$ cat src/rtl/spk_out.sv
// spk_out: spike output stage behind soma.
// Queues fired neuron indices in a small FIFO. For each queued spike it walks
// the destination table and emits one flit per valid entry to the router.
// Optional feature: define SPK_OUT_CNT_EN to add a 32-bit accepted-flit counter.
module spk_out #(
    parameter int             FW        = 59,
    parameter int             FTW       = 3,
    parameter int             NNW       = 12,
    parameter int             SW        = 24,
    parameter int             DST_WIDTH = 21,
    parameter int             DST_DEPTH = 4,
    parameter int             QD        = 8,
    parameter logic [FTW-1:0] SPK_TYPE  = 3'b010
) (
    input  logic                         clk_spk_out,
    input  logic                         rst_n,
    input  logic                         soma_spk_out_fire,
    input  logic [NNW-1:0]               soma_spk_out_addr,
    input  logic                         config_spk_out_enable,
    input  logic [SW-1:0]                config_spk_out_spk_base,
    input  logic                         config_spk_out_dst_we,
    input  logic [$clog2(DST_DEPTH)-1:0] config_spk_out_dst_waddr,
    input  logic [DST_WIDTH-1:0]         config_spk_out_dst_wdata,
    output logic [FW-1:0]                spk_out_flit,
    output logic                         spk_out_vld,
    input  logic                         router_spk_out_rdy,
    output logic                         spk_out_busy,
`ifdef SPK_OUT_CNT_EN
    output logic [31:0]                  spk_out_cnt,
`endif
    output logic                         spk_out_ovf
);

    localparam int AW   = $clog2(DST_DEPTH);
    localparam int QAW  = $clog2(QD);
    localparam int PADW = FW - FTW - DST_WIDTH - SW;
    localparam logic [QAW:0]  QD_COUNT = (QAW + 1)'(QD);
    localparam logic [AW-1:0] LAST_IDX = AW'(DST_DEPTH - 1);

    typedef enum logic {
        IDLE,
        SEND
    } state_t;

    state_t               state;
    state_t               next_state;

    logic [NNW-1:0]       fifo_mem [QD];
    logic [QAW-1:0]       wr_ptr;
    logic [QAW-1:0]       rd_ptr;
    logic [QAW:0]         count;
    logic                 fifo_full;
    logic                 fifo_empty;
    logic                 fire_req;
    logic                 push;
    logic                 pop;

    logic [DST_WIDTH-1:0] dst_tbl [DST_DEPTH];
    logic [DST_WIDTH-1:0] cur_ent;
    logic [NNW-1:0]       cur_addr;
    logic [AW-1:0]        dst_idx;
    logic                 advance;
    logic [SW-1:0]        payload;

    // Full/empty are judged on the pre-edge count, so a full FIFO drops a fire
    // even when a pop happens in the same cycle.
    assign fifo_full  = (count == QD_COUNT);
    assign fifo_empty = (count == '0);
    assign fire_req   = soma_spk_out_fire && config_spk_out_enable;
    assign push       = fire_req && !fifo_full;

    assign cur_ent     = dst_tbl[dst_idx];
    assign spk_out_vld = (state == SEND) && cur_ent[0];
    assign advance     = (state == SEND) && (!cur_ent[0] || router_spk_out_rdy);
    assign payload     = config_spk_out_spk_base + {{(SW-NNW){1'b0}}, cur_addr};

    // Flit is held at zero outside a valid beat so reset leaves every output at 0.
    assign spk_out_flit = spk_out_vld ? {SPK_TYPE, cur_ent, payload, {PADW{1'b0}}} : '0;
    assign spk_out_busy = !fifo_empty || (state != IDLE);

    // FIFO storage; contents need no reset because the pointers and count do.
    always_ff @(posedge clk_spk_out) begin
        if (push) begin
            fifo_mem[wr_ptr] <= soma_spk_out_addr;
        end
    end

    // FIFO pointers, occupancy and the sticky overflow flag.
    always_ff @(posedge clk_spk_out or negedge rst_n) begin
        if (!rst_n) begin
            wr_ptr      <= '0;
            rd_ptr      <= '0;
            count       <= '0;
            spk_out_ovf <= 1'b0;
        end else begin
            if (push) begin
                wr_ptr <= wr_ptr + QAW'(1);
            end
            if (pop) begin
                rd_ptr <= rd_ptr + QAW'(1);
            end
            case ({push, pop})
                2'b10:   count <= count + (QAW + 1)'(1);
                2'b01:   count <= count - (QAW + 1)'(1);
                default: count <= count;
            endcase
            if (fire_req && fifo_full) begin
                spk_out_ovf <= 1'b1;
            end
        end
    end

    // Destination table: writes land at the clock edge, reset marks all invalid.
    always_ff @(posedge clk_spk_out or negedge rst_n) begin
        if (!rst_n) begin
            for (int i = 0; i < DST_DEPTH; i++) begin
                dst_tbl[i] <= '0;
            end
        end else if (config_spk_out_dst_we) begin
            dst_tbl[config_spk_out_dst_waddr] <= config_spk_out_dst_wdata;
        end
    end

    // FSM state register plus the in-flight spike and table walk index.
    always_ff @(posedge clk_spk_out or negedge rst_n) begin
        if (!rst_n) begin
            state    <= IDLE;
            cur_addr <= '0;
            dst_idx  <= '0;
        end else begin
            state <= next_state;
            if (pop) begin
                cur_addr <= fifo_mem[rd_ptr];
                dst_idx  <= '0;
            end else if (advance) begin
                dst_idx <= dst_idx + AW'(1);
            end
        end
    end

    // Next-state and pop decision; back-to-back spikes pop straight from SEND.
    always_comb begin
        next_state = state;
        pop        = 1'b0;
        case (state)
            IDLE: begin
                if (!fifo_empty) begin
                    pop        = 1'b1;
                    next_state = SEND;
                end
            end
            SEND: begin
                if (advance && (dst_idx == LAST_IDX)) begin
                    if (!fifo_empty) begin
                        pop = 1'b1;
                    end else begin
                        next_state = IDLE;
                    end
                end
            end
            default: next_state = IDLE;
        endcase
    end

`ifdef SPK_OUT_CNT_EN
    logic [31:0] cnt_q;

    // Counts accepted flits; wraps naturally and ignores enable.
    always_ff @(posedge clk_spk_out or negedge rst_n) begin
        if (!rst_n) begin
            cnt_q <= '0;
        end else if (spk_out_vld && router_spk_out_rdy) begin
            cnt_q <= cnt_q + 32'd1;
        end
    end

    assign spk_out_cnt = cnt_q;
`endif

endmodule
$ cat config.mk
export PLATFORM = asap7
export DESIGN_NAME = spk_out
export DESIGN_NICKNAME = d
export VERILOG_FILES = /design/src/rtl/spk_out.sv
export SDC_FILE = /design/constraint.sdc
export NUM_CORES = 1
export LEC_CHECK = 0
export BUFFER_PORTS_ARGS = -buffer_cell BUFx2_ASAP7_75t_R
export CORE_ASPECT_RATIO = 0.7
export CORE_UTILIZATION = 50
export CORNER = TC
export DETAILED_ROUTE_END_ITERATION = 10
export PLACE_DENSITY = 0.71
export SYNTH_ARGS = -nofsm -noshare
export SYNTH_HDL_FRONTEND = slang
export SYNTH_SLANG_ARGS = --single-unit
$ cat constraint.sdc
# times in ps, capacitances in fF
create_clock -name clk_spk_out -period 400 [get_ports clk_spk_out]
set_clock_uncertainty 5 [all_clocks]
set_input_delay 40 -clock clk_spk_out [delete_from_list [all_inputs] [get_ports clk_spk_out]]
set_output_delay 40 -clock clk_spk_out [all_outputs]
set_load 2 [all_outputs]
Word level (Yosys, flattened, before mapping)

Memory sizes are Yosys's and may differ from the RTL's. A register that Yosys moved wholly into a read port is not among the register bits.
Index checks and enable logic that the tools add are counted.

Register bits: 98
RAM bits: 96
Input port bits: 65
Output and inout port bits: 62
Logic and storage cells: 60
Memories: 1

Memory list:

| name     | depth | width | rd ports | clocked after memory_dff | wr ports | line | RTL |
|---|---|---|---|---|---|---|---|
| fifo_mem | 8     | 12    | 1        | 1                        | 1        | 48   | `logic [NNW-1:0] fifo_mem [QD];` |

$add $sub $neg: 6
Order comparisons: 3
Equal/unequal tests: 4
Muxes and demuxes: 17
Bitwise logic cells: 3
Reductions and logical operators: 16

Operators by type and width:

| kind                                                                          | number |
|---|---|
| 84-bit bitwise mux                                                            | 1 |
| 21-bit 2-to-1 mux                                                             | 3 |
| 58-bit 2-to-1 mux                                                             | 1 |
| 21-bit binary-select mux with 2-bit select                                    | 1 |
| 21-bit demux with 2-bit select                                                | 1 |
| 24-bit by 12-bit adder with 24-bit output                                     | 1 |
| 4-bit case mux with 2 select lines                                            | 1 |
| 1-bit logical AND                                                             | 7 |
| 3-bit by 1-bit adder with 3-bit output (second input constant)                | 2 |
| 3-bit greater-or-equal comparator (second input constant)                     | 2 |
| 2-bit NOT with 3-bit output                                                   | 2 |
| 1-bit 2-to-1 mux                                                              | 5 |
| 4-bit by 1-bit adder with 4-bit output (second input constant)                | 1 |
| 2-bit == test (second input constant)                                         | 2 |
| 4-bit == test (second input constant)                                         | 1 |
| 1-bit zero test                                                               | 4 |
| 4-bit zero test                                                               | 1 |
| 2-bit 2-to-1 mux                                                              | 2 |
| 1-bit case mux with 2 select lines                                            | 2 |
| 2-bit nonzero test                                                            | 2 |
| 4-bit by 1-bit subtractor with 4-bit output (second input constant)           | 1 |
| 3-bit by 1-bit less-than comparator with 1-bit output (second input constant) | 1 |
| 2-bit by 1-bit adder with 2-bit output (second input constant)                | 1 |
| 2-bit by 1-bit == test with 1-bit output (second input constant)              | 1 |
| 2 further kinds                                                               | 3 |

Longest topological paths before layout

Gate-level depths: netlist (run 1).

Word-level depth: 12
Gate-level depth with buffers: 11
Mapped depth without buffers: 10

Least setup slack after synthesis (run 1)

Ideal clock, no wire load.

Path type: register to output
Start: register cur_addr[0] (read register of fifo_mem)
End: output port spk_out_flit[25]
Arrival time: 320.9 ps
Required time: 355.0 ps
Setup slack: 34.1 ps
Stages on the path, launching flop included: 12
Buffers on the path: 1
Cell sequence: DFFASRHQNx1 > INVx1 > AND2x2 > FAx1 > INVx1 > MAJx2 > AND3x1 > OAI21x1 > AO21x1 > BUFx2 > AOI211x1 > AO21x1

Word-level cells in the longest chain between the ends: 2

RTL lines:

| what                                      | line | RTL |
|---|---|---|
| start, declared                           | 60   | `logic [NNW-1:0] cur_addr;` |
| 24-bit by 12-bit adder with 24-bit output | 75   | `assign payload = config_spk_out_spk_base + {{(SW-NNW){1'b0}}, cur_addr};` |
| 58-bit 2-to-1 mux                         | 78   | `assign spk_out_flit = spk_out_vld ? {SPK_TYPE, cur_ent, payload, {PADW{1'b0}}} : '0;` |
| end, declared                             | 24   | `output logic [FW-1:0] spk_out_flit,` |

No other way between the ends.

Final worst setup path (run 1)

Start: register cur_addr[0] (read register of fifo_mem)
End: output port spk_out_flit[32]

The elaborated chain is that of the path after synthesis.

==> results of run 1 <==
==> what timing repair did <==
action	4_1_cts	5_1_grt
resized for setup	30	49
pin swaps	20	10
gates cloned	2	3
setup endpoints to repair	38	36
setup buffers	9	12
hold buffers	60	1
hold endpoints to repair	214	3
==> worst max path at each step <==
stage	cells after the start	start	end	slack [ps]
2_1_floorplan	11	cur_addr[0]$_DFFE_PN0P_	spk_out_flit[25]	34
3_3_place_gp	11	cur_addr[0]$_DFFE_PN0P_	spk_out_flit[33]	4
3_5_place_dp	11	cur_addr[0]$_DFFE_PN0P_	spk_out_flit[25]	-6
4_1_cts	8	cur_addr[0]$_DFFE_PN0P_	spk_out_flit[32]	-52
5_1_grt	9	cur_addr[2]$_DFFE_PN0P_	spk_out_flit[32]	-69
6_report	8	cur_addr[0]$_DFFE_PN0P_	spk_out_flit[32]	-56
==> metal layers <==
layer	part of all wire	wire length, µm	vias to the layer above	track usage
M1	-	-	4488	-
M5	0.029	100	0	0.01909
M3	0.45	1583	731	0.1924
M2	0.40	1402	6446	0.2668
M7	0	0	-	0
M4	0.11	397	95	0.02138
M6	0	0	0	0
==> report_power, final <==
group	internal (mW)	total (mW)	switching [mW]
clock network	0.273	0.498	0.224
logic	1.05	1.88	0.839
registers	0.957	1.14	0.188
total	2.28	3.53	1.25
==> synth_stat cells <==
library cell and number:
AND2x2 24, AND3x1 30, AND4x1 7, AND4x2 2
AO211x2 1, AO21x1 200, AO221x2 1, AO222x2 1
AO22x1 2, AO22x2 1, AO32x1 2, AOI211x1 4
AOI21x1 8, AOI22x1 1, BUFx2 95, BUFx3 4
BUFx4f 1, DFFASRHQNx1 110, DFFHQNx1 96, FAx1 2
INVx1 125, INVx2 1, INVx3 1, INVx4 1
MAJx2 5, NAND2x1 119, NOR2x1 179, OA211x2 96
OA21x2 45, OA31x2 1, OAI21x1 5, OR2x2 6
OR2x4 1, OR3x1 31, OR4x1 2, OR5x1 2
TIEHIx1 1, TIELOx1 1, XNOR2x2 24, XOR2x2 4
==> flip-flops by register name, indices dropped and copies added, names as in the netlist <==
name         flops
dst_idx          2
dst_tbl         84
state            1
rd_ptr           3
wr_ptr           3
spk_out_ovf      1
count            4
cur_addr        12
fifo_mem        96
==> cells by family after synthesis <==
family	synth area share
buffers and inverters	0.08122
AOI/OAI and AO/OA	0.2303
adders and majority gates	0.006610
other	0.0005433
DFF	0.4328
and+or+nand+nor	0.2207
xor gates and xnor gates	0.02789
==> per-stage QoR <==
step / hold slack (ps) / total power [mW] / util / instance area [µm²]
2_1_floorplan: 13.84 / 2.536 / - / 166.3
3_3_place_gp: 52.86 / 2.801 / 0.5466 / 173.6
3_5_place_dp: 54.56 / 2.812 / 0.5466 / 173.6
4_1_cts: 0.1005 / 3.387 / 0.5844 / 185.6
5_1_grt: 4.701 / 3.645 / 0.5955 / 189.1
6_report: 2.246 / 3.527 / 0.5955 / 189.1
==> worst max-delay path, stage by stage, from the launching register on <==
cell and delay, ps:
DFFASRHQNx1 64, INVx2 14, AO222x2 43, OA211x2 40, AO221x2 45, AO22x2 41, AO21x1 24, OA211x2 37
BUFx6f 19
==> cells in the final DEF (no fill, tap or decap), drive strengths merged, types with 3 or more instances in the layout <==
cell       synthesis  layout
XNOR2             24      24
DFFHQN            96      96
AOI211             4       4
AO22               3       3
NAND2            119     119
AO21             200     201
AOI21              8       8
BUF              100     247
TIEHI              1     110
OAI21              5       5
XOR2               4       4
DFFASRHQN        110     110
NOR2             179     179
AND3              30      30
MAJ                5       5
AND2              24      24
OR3               31      31
OA211             96      96
TIELO              1      13
OR2                7       7
INV              128     132
AND4               9       9
OA21              45      45
==> final cells by class <==
type,instances,share of cell area
multi-input cells,807,0.4163
flip-flops and latches,206,0.3685
repair buffers,230,0.1088
inverters,128,0.03061
tie cells,123,0.02845
clock buffers,17,0.02637
well taps,110,0.01696
clock inverters,4,0.003470
repair inverters,1,0.0004626
==> results by group, run 1 <==
Drt
  – WL per Instance: 2.143 µm
  – Starting DRT DRC Count: 355
  – Final WL: 3484 µm
  – Initial DRT Pass Iterations: 4
  – Via Count: 11.76k
  – Routed Antenna Nets: 0
  – DRC: 0
  – Vias/cell: 7.232

Final layout
  – Layout Nets: 1577
  – Diode count: 0
  – Multi-input logic area: 78.73 µm²
  – Area delta synth->final: 17.44%
  – Proportion of layout cells with a drive suffix above 1: 0.3133
  – Register area: 69.69 µm²
  – Non-filler instance count after layout: 1626
  – # fillers: 1625

Place
  – Gpl congestion: 0.5570
  – Detailed Place HPWL: 2224 µm
  – Dpl cells: 1518
  – Port bufs: 113
  – Pre-CTS WS: -5.548 ps

Power and ir drop
  – Max VDD drop: 0.008411 V
  – LEAKAGE: 139.8 nW
  – PD cells: 18650 nW/µm²

Clock tree
  – Worst-case clock buffer depth: 3
  – CTS sink count: 206
  – CTS tree: built
  – Clk slew on worst S/H paths: 19 ps
  – Worst-skew pair later-pin latency: 79 ps
  – H-tree Lvls: 1
  – CTS root buf: BUFx8
  – CTS Buf Count: 13

Die
  – DIE AREA: 399.0 µm²
  – Core area: 317.6 µm²
  – Starting Density: 0.5071
  – Chip height: 17.01 µm
  – Ports: 127
  – Die Wd: 23.45 µm
  – Core Rows: 55

Critical path
  – Arr. time, crit path: 411 ps
  – Setup slack, reg-to-reg: 43 ps
  – Startpoint Class: flop
  – Worst endpoint required time: 355 ps
  – Critical path capture point type: output port
  – Crit Reg-Reg Endpoint: rd_ptr[1]$_DFFE_PN0P_
  – Critical R2R Launch: dst_idx[0]$_DFFE_PN0P_
  – Crit Path Category: flop to output port
  – Critical Path Fanout Max: 7
  – R2r worst-path depth: 8

STA
  – Period Utilization, post-route: 1.139
  – Setup total negative slack: -811.4 ps
  – Crit path time final: 455.7 ps
  – Setup-violating endpoint count in the final report: 23
  – Hold Vio Cnt, Final: 0
  – RSZ-0062 raised after global routing: yes
  – Worst-Margin Slew: 172.8 ps
  – Slew Limit Headroom: 0.4601
  – Slew Viols, Final: 0
  – FMAX: 2.195 GHz
  – Final worst slack: -55.66 ps

Status
  – Failing checks: setup timing
  – Outcome: finished, violations left

Synth
  – Sequential cell area fraction in the yosys report: 0.4328
  – #FFs+latches synth: 206
  – Mapped Cells: 1242
  – Top-area cell type share of the netlist area: 0.2590
  – Area leader, netlist: DFFASRHQNx1
  – Post-synthesis cell area: 161.0 µm²
  – Avg Inst Size Synth: 0.1296 µm²
  – Synth Warn #: 1
  – Synth unique cells: 40
  – Largest cells by area after synthesis: DFFASRHQNx1 26%, DFFHQNx1 17%, AO21x1 11%, NOR2x1 9.7%, OA211x2 7.0%

Flow run
  – # Max-Cap Violations: 0

GRT
  – Vias in the first global route: 10.21k
  – Congestion Overflow GR: 0
  – First-pass GRT wire length: 5319 µm
  – Largest net degree at the start of global routing: 99
  – Overall routing resource usage: 0.1020

Min path
  – Min-Delay Path Class: input port to asynchronous set/reset pin
(Power assumes the default switching activity.)
==> inputs of run 2 (changes only) <==
CTS_CLUSTER_SIZE = 8   (was default)
REMOVE_ABC_BUFFERS = 1   (was default)
==> results by group, run 2 (same netlist as run 1, synthesis figures left out) <==
Status
  – Outcome: finished, violations left
  – Failing checks: setup timing

Final layout
  – Fin area: 198.2 µm²
  – # fillers: 1644
  – Biggest regs: fifo_mem (96), dst_tbl (84), cur_addr (12)
  – Commonest non-fill, non-tap cell in the layout: BUFx2
  – Proportion of layout cells with a drive suffix above 1: 0.3434
  – Fin util: 0.6240
  – Top reg by flops: fifo_mem
  – Diode count: 0
  – Largest register FFs: 96
  – Area delta synth->final: 23.06%
  – Most frequent cells in the layout: 200 x BUFx2, 199 x AO21x1, 177 x NOR2x1
  – Layout Nets: 1641

Power and ir drop
  – Switching share of power: 0.3412
  – Flop pwr share: 0.297
  – Max VDD drop: 0.008039 V
  – LEAKAGE: 151.9 nW
  – PD cells: 19480 nW/µm²
  – Logic pwr share: 0.498
  – Clock power share: 0.205
  – Switch Pwr: 1.317 mW
  – Total Power: 3.859 mW
  – Pint: 2.542 mW

Critical path
  – R2r worst-path depth: 6
  – Arr. time, crit path: 438 ps
  – Slowest Stage Delay on Critical Path: 58 ps
  – Crit-path leading delay family: compound AO/OA/AOI/OAI gates
  – Worst-path cell chain: INVx1, BUFx3, AO222x2, OA211x2, AO221x2, AO22x2, AO21x1, OA211x2, BUFx6f
  – Slowest CP cell: DFFASRHQNx1
  – CP Launch Point: cur_addr[0]$_DFFE_PN0P_
  – Crit Path Category: flop to output port
  – Critical Path Fanout Max: 7
  – Most Frequent Cell on Critical Path: OA211x2
  – Critical path capture point type: output port
  – Critical R2R Launch: count[0]$_DFFE_PN0P_
  – Setup slack, reg-to-reg: 52 ps
  – Crit Reg-Reg Endpoint: fifo_mem[7][2]$_DFFE_PP_
  – Startpoint Class: flop
  – CP bufs+invs: 3
  – Worst endpoint required time: 355 ps

STA
  – Slew Limit Headroom: 0.2807
  – Final worst slack: -82.68 ps
  – Min Hold Slack: 4.528 ps
  – Slew Viols, Final: 0
  – Hold Vio Cnt, Final: 0
  – Crit path time final: 482.7 ps
  – FMAX: 2.072 GHz
  – Setup-violating endpoint count in the final report: 26
  – Setup total negative slack: -1316 ps
  – Period Utilization, post-route: 1.207
  – Worst-Margin Slew: 230.2 ps
  – RSZ-0062 raised after global routing: yes

GRT
  – Largest net degree at the start of global routing: 99
  – Overall routing resource usage: 0.1023
  – Congestion Overflow GR: 0
  – Vias in the first global route: 10.67k
  – First-pass GRT wire length: 5359 µm

Place
  – Detailed Place HPWL: 2110 µm
  – Port bufs: 113
  – DP Area: 173.2 µm²
  – Gpl congestion: 0.5433

Min path
  – Hold Path Depth: 4
  – Hold Startpoint: soma_spk_out_addr[10]
  – Min-Delay Path Class: input port to flop
  – Hold-critical path endpoint: fifo_mem[6][10]$_DFFE_PP_

Clock tree
  – CTS sink count: 206
  – CTS Buf Count: 29
  – Clk slew on worst S/H paths: 11 ps
  – CTS root buf: BUFx8
  – Worst-case clock buffer depth: 3
  – CTS tree: built
  – H-tree Lvls: 1
  – Worst-skew pair later-pin latency: 99 ps

Drt
  – Routed Antenna Nets: 0
  – Vias/cell: 6.979
  – WL per Instance: 2.032 µm
  – Initial DRT Pass Iterations: 4
  – Via Count: 11.87k
  – DRC: 0
  – Starting DRT DRC Count: 300
  – Final WL: 3454 µm

Die
  – Die Wd: 23.45 µm
  – Ports: 127
  – DIE AREA: 399.0 µm²
  – Core area: 317.6 µm²
  – Core Rows: 55
  – Starting Density: 0.5071
  – Chip height: 17.01 µm

Flow run
  – # Max-Cap Violations: 0
-- run 2: cell type report --
class / instances / area, µm² / area share
Inverter: 128 / 5.759 / 0.02906
Sequential cell: 206 / 69.69 / 0.3517
Timing Repair Buffer: 275 / 23.77 / 0.1199
Tap cell: 110 / 3.208 / 0.01619
Timing Repair inverter: 4 / 0.6998 / 0.003532
Clock inverter: 1 / 0.4374 / 0.002207
Multi-Input combinational cell: 807 / 79.07 / 0.3990
Tie cell: 123 / 5.380 / 0.02715
Clock buffer: 46 / 10.15 / 0.05121
-- run 2: metrics by stage --
step	cells	worst slack, ps
floorplan	1263	-223.5
global placement	1516	-1.136
detailed placement	1516	-5.013
CTS	1689	-83.80
global route	1700	-94.61
finish	1700	-82.68
-- run 2: what timing repair did --
| item | 4_1_cts | 5_1_grt |
|---|---|---|
| resized for setup | 48 | 78 |
| pin swaps | 18 | 18 |
| gates cloned | 2 | 3 |
| setup buffers | 6 | 8 |
| endpoints found under the setup margin | 47 | 44 |
| endpoints found under the hold margin | 229 | 0 |
| hold buffers | 118 | 0 |
-- run 2: worst max-delay path by stage --
stage,to,slack [ps],cells after the start
after floorplan,spk_out_flit[25],-223,6
after global placement,spk_out_flit[31],-1,11
after detailed placement,spk_out_flit[29],-5,11
after CTS,spk_out_flit[32],-84,9
after global routing,spk_out_flit[32],-95,9
final,spk_out_flit[32],-83,9
-- run 2: per-layer routing --
metal | track usage | routed length, µm | vias to the layer above
M7 | 0 | 0 | -
M6 | 0 | 0 | 0
M5 | 0.02467 | 144 | 2
M4 | 0.02408 | 381 | 115
M3 | 0.1900 | 1506 | 738
M2 | 0.2636 | 1420 | 6384
M1 | - | - | 4626
-- run 2: power by group through the flow --
stage                     Combinational (mW)  Sequential [mW]  Clock, mW
after floorplan                         1.27             1.24          0
after CTS                               1.76             1.15      0.799
after detailed placement                1.64             1.16          0
final                                   1.92             1.14      0.791
after global routing                    2.01             1.16      0.822
after global placement                  1.63             1.16          0
-- run 2: tightest hold or removal path: cells and delay by family --
| kind | cells | cell delay [ps] |
|---|---|---|
| buf+inv | 3 | 57 |
| compound gates | 1 | 24 |
==> inputs of run 3 (changes only) <==
--- a/config.mk
+++ b/config.mk
@@ -8,9 +8,9 @@
 export BUFFER_PORTS_ARGS = -buffer_cell BUFx2_ASAP7_75t_R
 export CORE_ASPECT_RATIO = 0.7
-export CORE_UTILIZATION = 50
+export CORE_UTILIZATION = 60
 export CORNER = TC
 export CTS_CLUSTER_SIZE = 8
 export DETAILED_ROUTE_END_ITERATION = 10
-export PLACE_DENSITY = 0.71
+export PLACE_DENSITY = 0.83
 export REMOVE_ABC_BUFFERS = 1
 export SYNTH_ARGS = -nofsm -noshare
==> constraint.sdc (replaced) <==
# times in ps, capacitances in fF
create_clock -name clk_spk_out -period 540 [get_ports clk_spk_out]
set_clock_uncertainty 5 [all_clocks]
set_input_delay 27 -clock clk_spk_out [delete_from_list [all_inputs] [get_ports clk_spk_out]]
set_output_delay 27 -clock clk_spk_out [all_outputs]
set_load 2 [all_outputs]
==> results by group, run 3 (same netlist as run 1, synthesis figures left out) <==
Min path
  – Hold-critical path endpoint: dst_idx[1]$_DFFE_PN0P_
  – Hold Path Depth: 6
  – Min-Delay Path Class: input port to flop
  – Hold Startpoint: router_spk_out_rdy

GRT
  – Top Usage Layer GRT: M2
  – M3 Resource Use GR: 0.2257
  – GR Util M4: 0.02621
  – Largest net degree at the start of global routing: 99
  – GR Layer Usage M2: 0.3044
  – Overall routing resource usage: 0.1185
  – Congestion Overflow GR: 0
  – First-pass GRT wire length: 5315 µm
  – Vias in the first global route: 10.93k

Final layout
  – Largest register FFs: 96
  – Area delta synth->final: 18.17%
  – Proportion of layout cells with a drive suffix above 1: 0.3491
  – Commonest non-fill, non-tap cell in the layout: BUFx2
  – Layout Nets: 1659
  – Most frequent cells in the layout: 301 x BUFx2, 200 x AO21x1, 179 x NOR2x1
  – Biggest regs: fifo_mem (96), dst_tbl (84), cur_addr (12)
  – Diode count: 0
  – Top reg by flops: fifo_mem

STA
  – Slew Limit Headroom: 0.2379
  – Period Utilization, post-route: 0.9456
  – Setup total negative slack: 0 ps
  – Setup-violating endpoint count in the final report: 0
  – Min Hold Slack: 2.739 ps
  – Hold Vio Cnt, Final: 0
  – Worst-Margin Slew: 243.9 ps
  – Final worst slack: 29.40 ps
  – RSZ-0062 raised after global routing: no
  – FMAX: 1.958 GHz
  – Crit path time final: 510.6 ps
  – Slew Viols, Final: 0

Clock tree
  – Worst-skew pair later-pin latency: 102 ps
  – CTS Buf Count: 29
  – CTS sink count: 206
  – # Post-CTS Setup Buffers: 0
  – CTS tree: built
  – CTS root buf: BUFx4
  – Post-cts sizing count: 0
  – Cts hold-fix bufs: 167
  – H-tree Lvls: 1
  – Clk slew on worst S/H paths: 14 ps
  – Worst-case clock buffer depth: 3

Critical path
  – Critical path capture point type: output port
  – Critical R2R Launch: dst_idx[1]$_DFFE_PN0P_
  – Slowest CP cell: DFFASRHQNx1
  – Worst endpoint required time: 508 ps
  – Slowest Stage Delay on Critical Path: 63 ps
  – CP bufs+invs: 3
  – Arr. time, crit path: 479 ps
  – Critical Path Fanout Max: 10
  – Crit-path leading delay family: compound AO/OA/AOI/OAI gates
  – Worst-path cell chain: INVx1, AND2x2, FAx1, INVx1, MAJx2, AND3x1, OAI21x1, AO21x1, AOI211x1, AO21x1, BUFx2
  – Setup slack, reg-to-reg: 144 ps
  – Crit Path Category: flop to output port
  – R2r worst-path depth: 6
  – Startpoint Class: flop
  – Crit Reg-Reg Endpoint: rd_ptr[2]$_DFFE_PN0P_

Power and ir drop
  – Logic pwr share: 0.501
  – Switch Pwr: 0.8822 mW
  – Clock power share: 0.150
  – Pint: 1.581 mW
  – Flop pwr share: 0.349
  – PD cells: 12950 nW/µm²
  – Switching share of power: 0.3581
  – LEAKAGE: 134.5 nW
  – Max VDD drop: 0.004357 V

Drt
  – Initial DRT Pass Iterations: 4
  – Vias/cell: 7.068
  – WL per Instance: 1.967 µm
  – Routed Antenna Nets: 0
  – Via Count: 12.09k
  – Starting DRT DRC Count: 372
  – DRC: 0
  – Final WL: 3363 µm

Die
  – Ports: 127
  – DIE AREA: 338.9 µm²
  – Die Wd: 21.58 µm
  – Core area: 263.9 µm²
  – Chip height: 15.71 µm
  – Starting Density: 0.6102
  – Core Rows: 50

Place
  – Pre-CTS WS: 139.8 ps
  – Port bufs: 113
  – Detailed Place HPWL: 2081 µm
  – Gpl congestion: 0.5846

Status
  – Outcome: completed

Flow run
  – # Max-Cap Violations: 0
-- run 3: changes by cell type in the layout (fill, tap and decap cells not counted), sizes merged --
cell / before / now
BUF: 321 / 346
CKINVDC: 1 / 0
AO21: 201 / 200
INV: 132 / 129
-- run 3: worst max-delay path by stage --
stage	from	end	cells past startpoint
after floorplan	dst_idx[0]$_DFFE_PN0P_	spk_out_flit[25]	6
after global placement	cur_addr[0]$_DFFE_PN0P_	spk_out_flit[33]	11
after detailed placement	cur_addr[0]$_DFFE_PN0P_	spk_out_flit[29]	11
after CTS	cur_addr[0]$_DFFE_PN0P_	spk_out_flit[29]	11
after global routing	cur_addr[0]$_DFFE_PN0P_	spk_out_flit[29]	11
final	cur_addr[0]$_DFFE_PN0P_	spk_out_flit[29]	11
-- run 3: final cells by class --
type	count	area (µm²)
timing repair buffer	298	22.06
inverter	128	5.686
clock buffer	48	6.269
tie	123	5.380
fill	1316	73.61
tap	100	2.916
sequential	206	69.69
clock inverter	1	0.1166
multi-input combinational	806	78.16
-- run 3: routing by layer --
metal  wire length [µm]  vias to the layer above
M5                  117                        2
M3                 1518                      937
M2                 1253                     6376
M6                    0                        0
M4                  473                      110
M7                    0                        -
M1                    -                     4662
-- run 3: worst register-to-register path: cells and delay by family, from the launching register on --
kind                      cells  stage delay (ps)
DFF                           1               95
xor gates and xnor gates      1               31
buffers and inverters         1               68
and+or+nand+nor               3              128
AOI/OAI and AO/OA             1               47
-- run 3: power by group through the flow --
stage	sequential (mW)	clock (mW)	combinational, mW
global route	0.870	0.389	1.29
finish	0.859	0.370	1.23
global placement	0.866	0	1.17
detailed placement	0.868	0	1.18
floorplan	0.918	0	0.940
CTS	0.858	0.371	1.23
-- run 3: metrics by stage --
step	instances	total power, mW	instance area, µm²	utilization
6_report	1710	2.463	190.3	0.7211
5_1_grt	1710	2.547	190.3	0.7211
4_1_cts	1706	2.455	190.0	0.7199
3_5_place_dp	1490	2.048	171.4	0.6496
3_3_place_gp	1490	2.036	171.4	0.6496
2_1_floorplan	1263	1.858	158.9	-
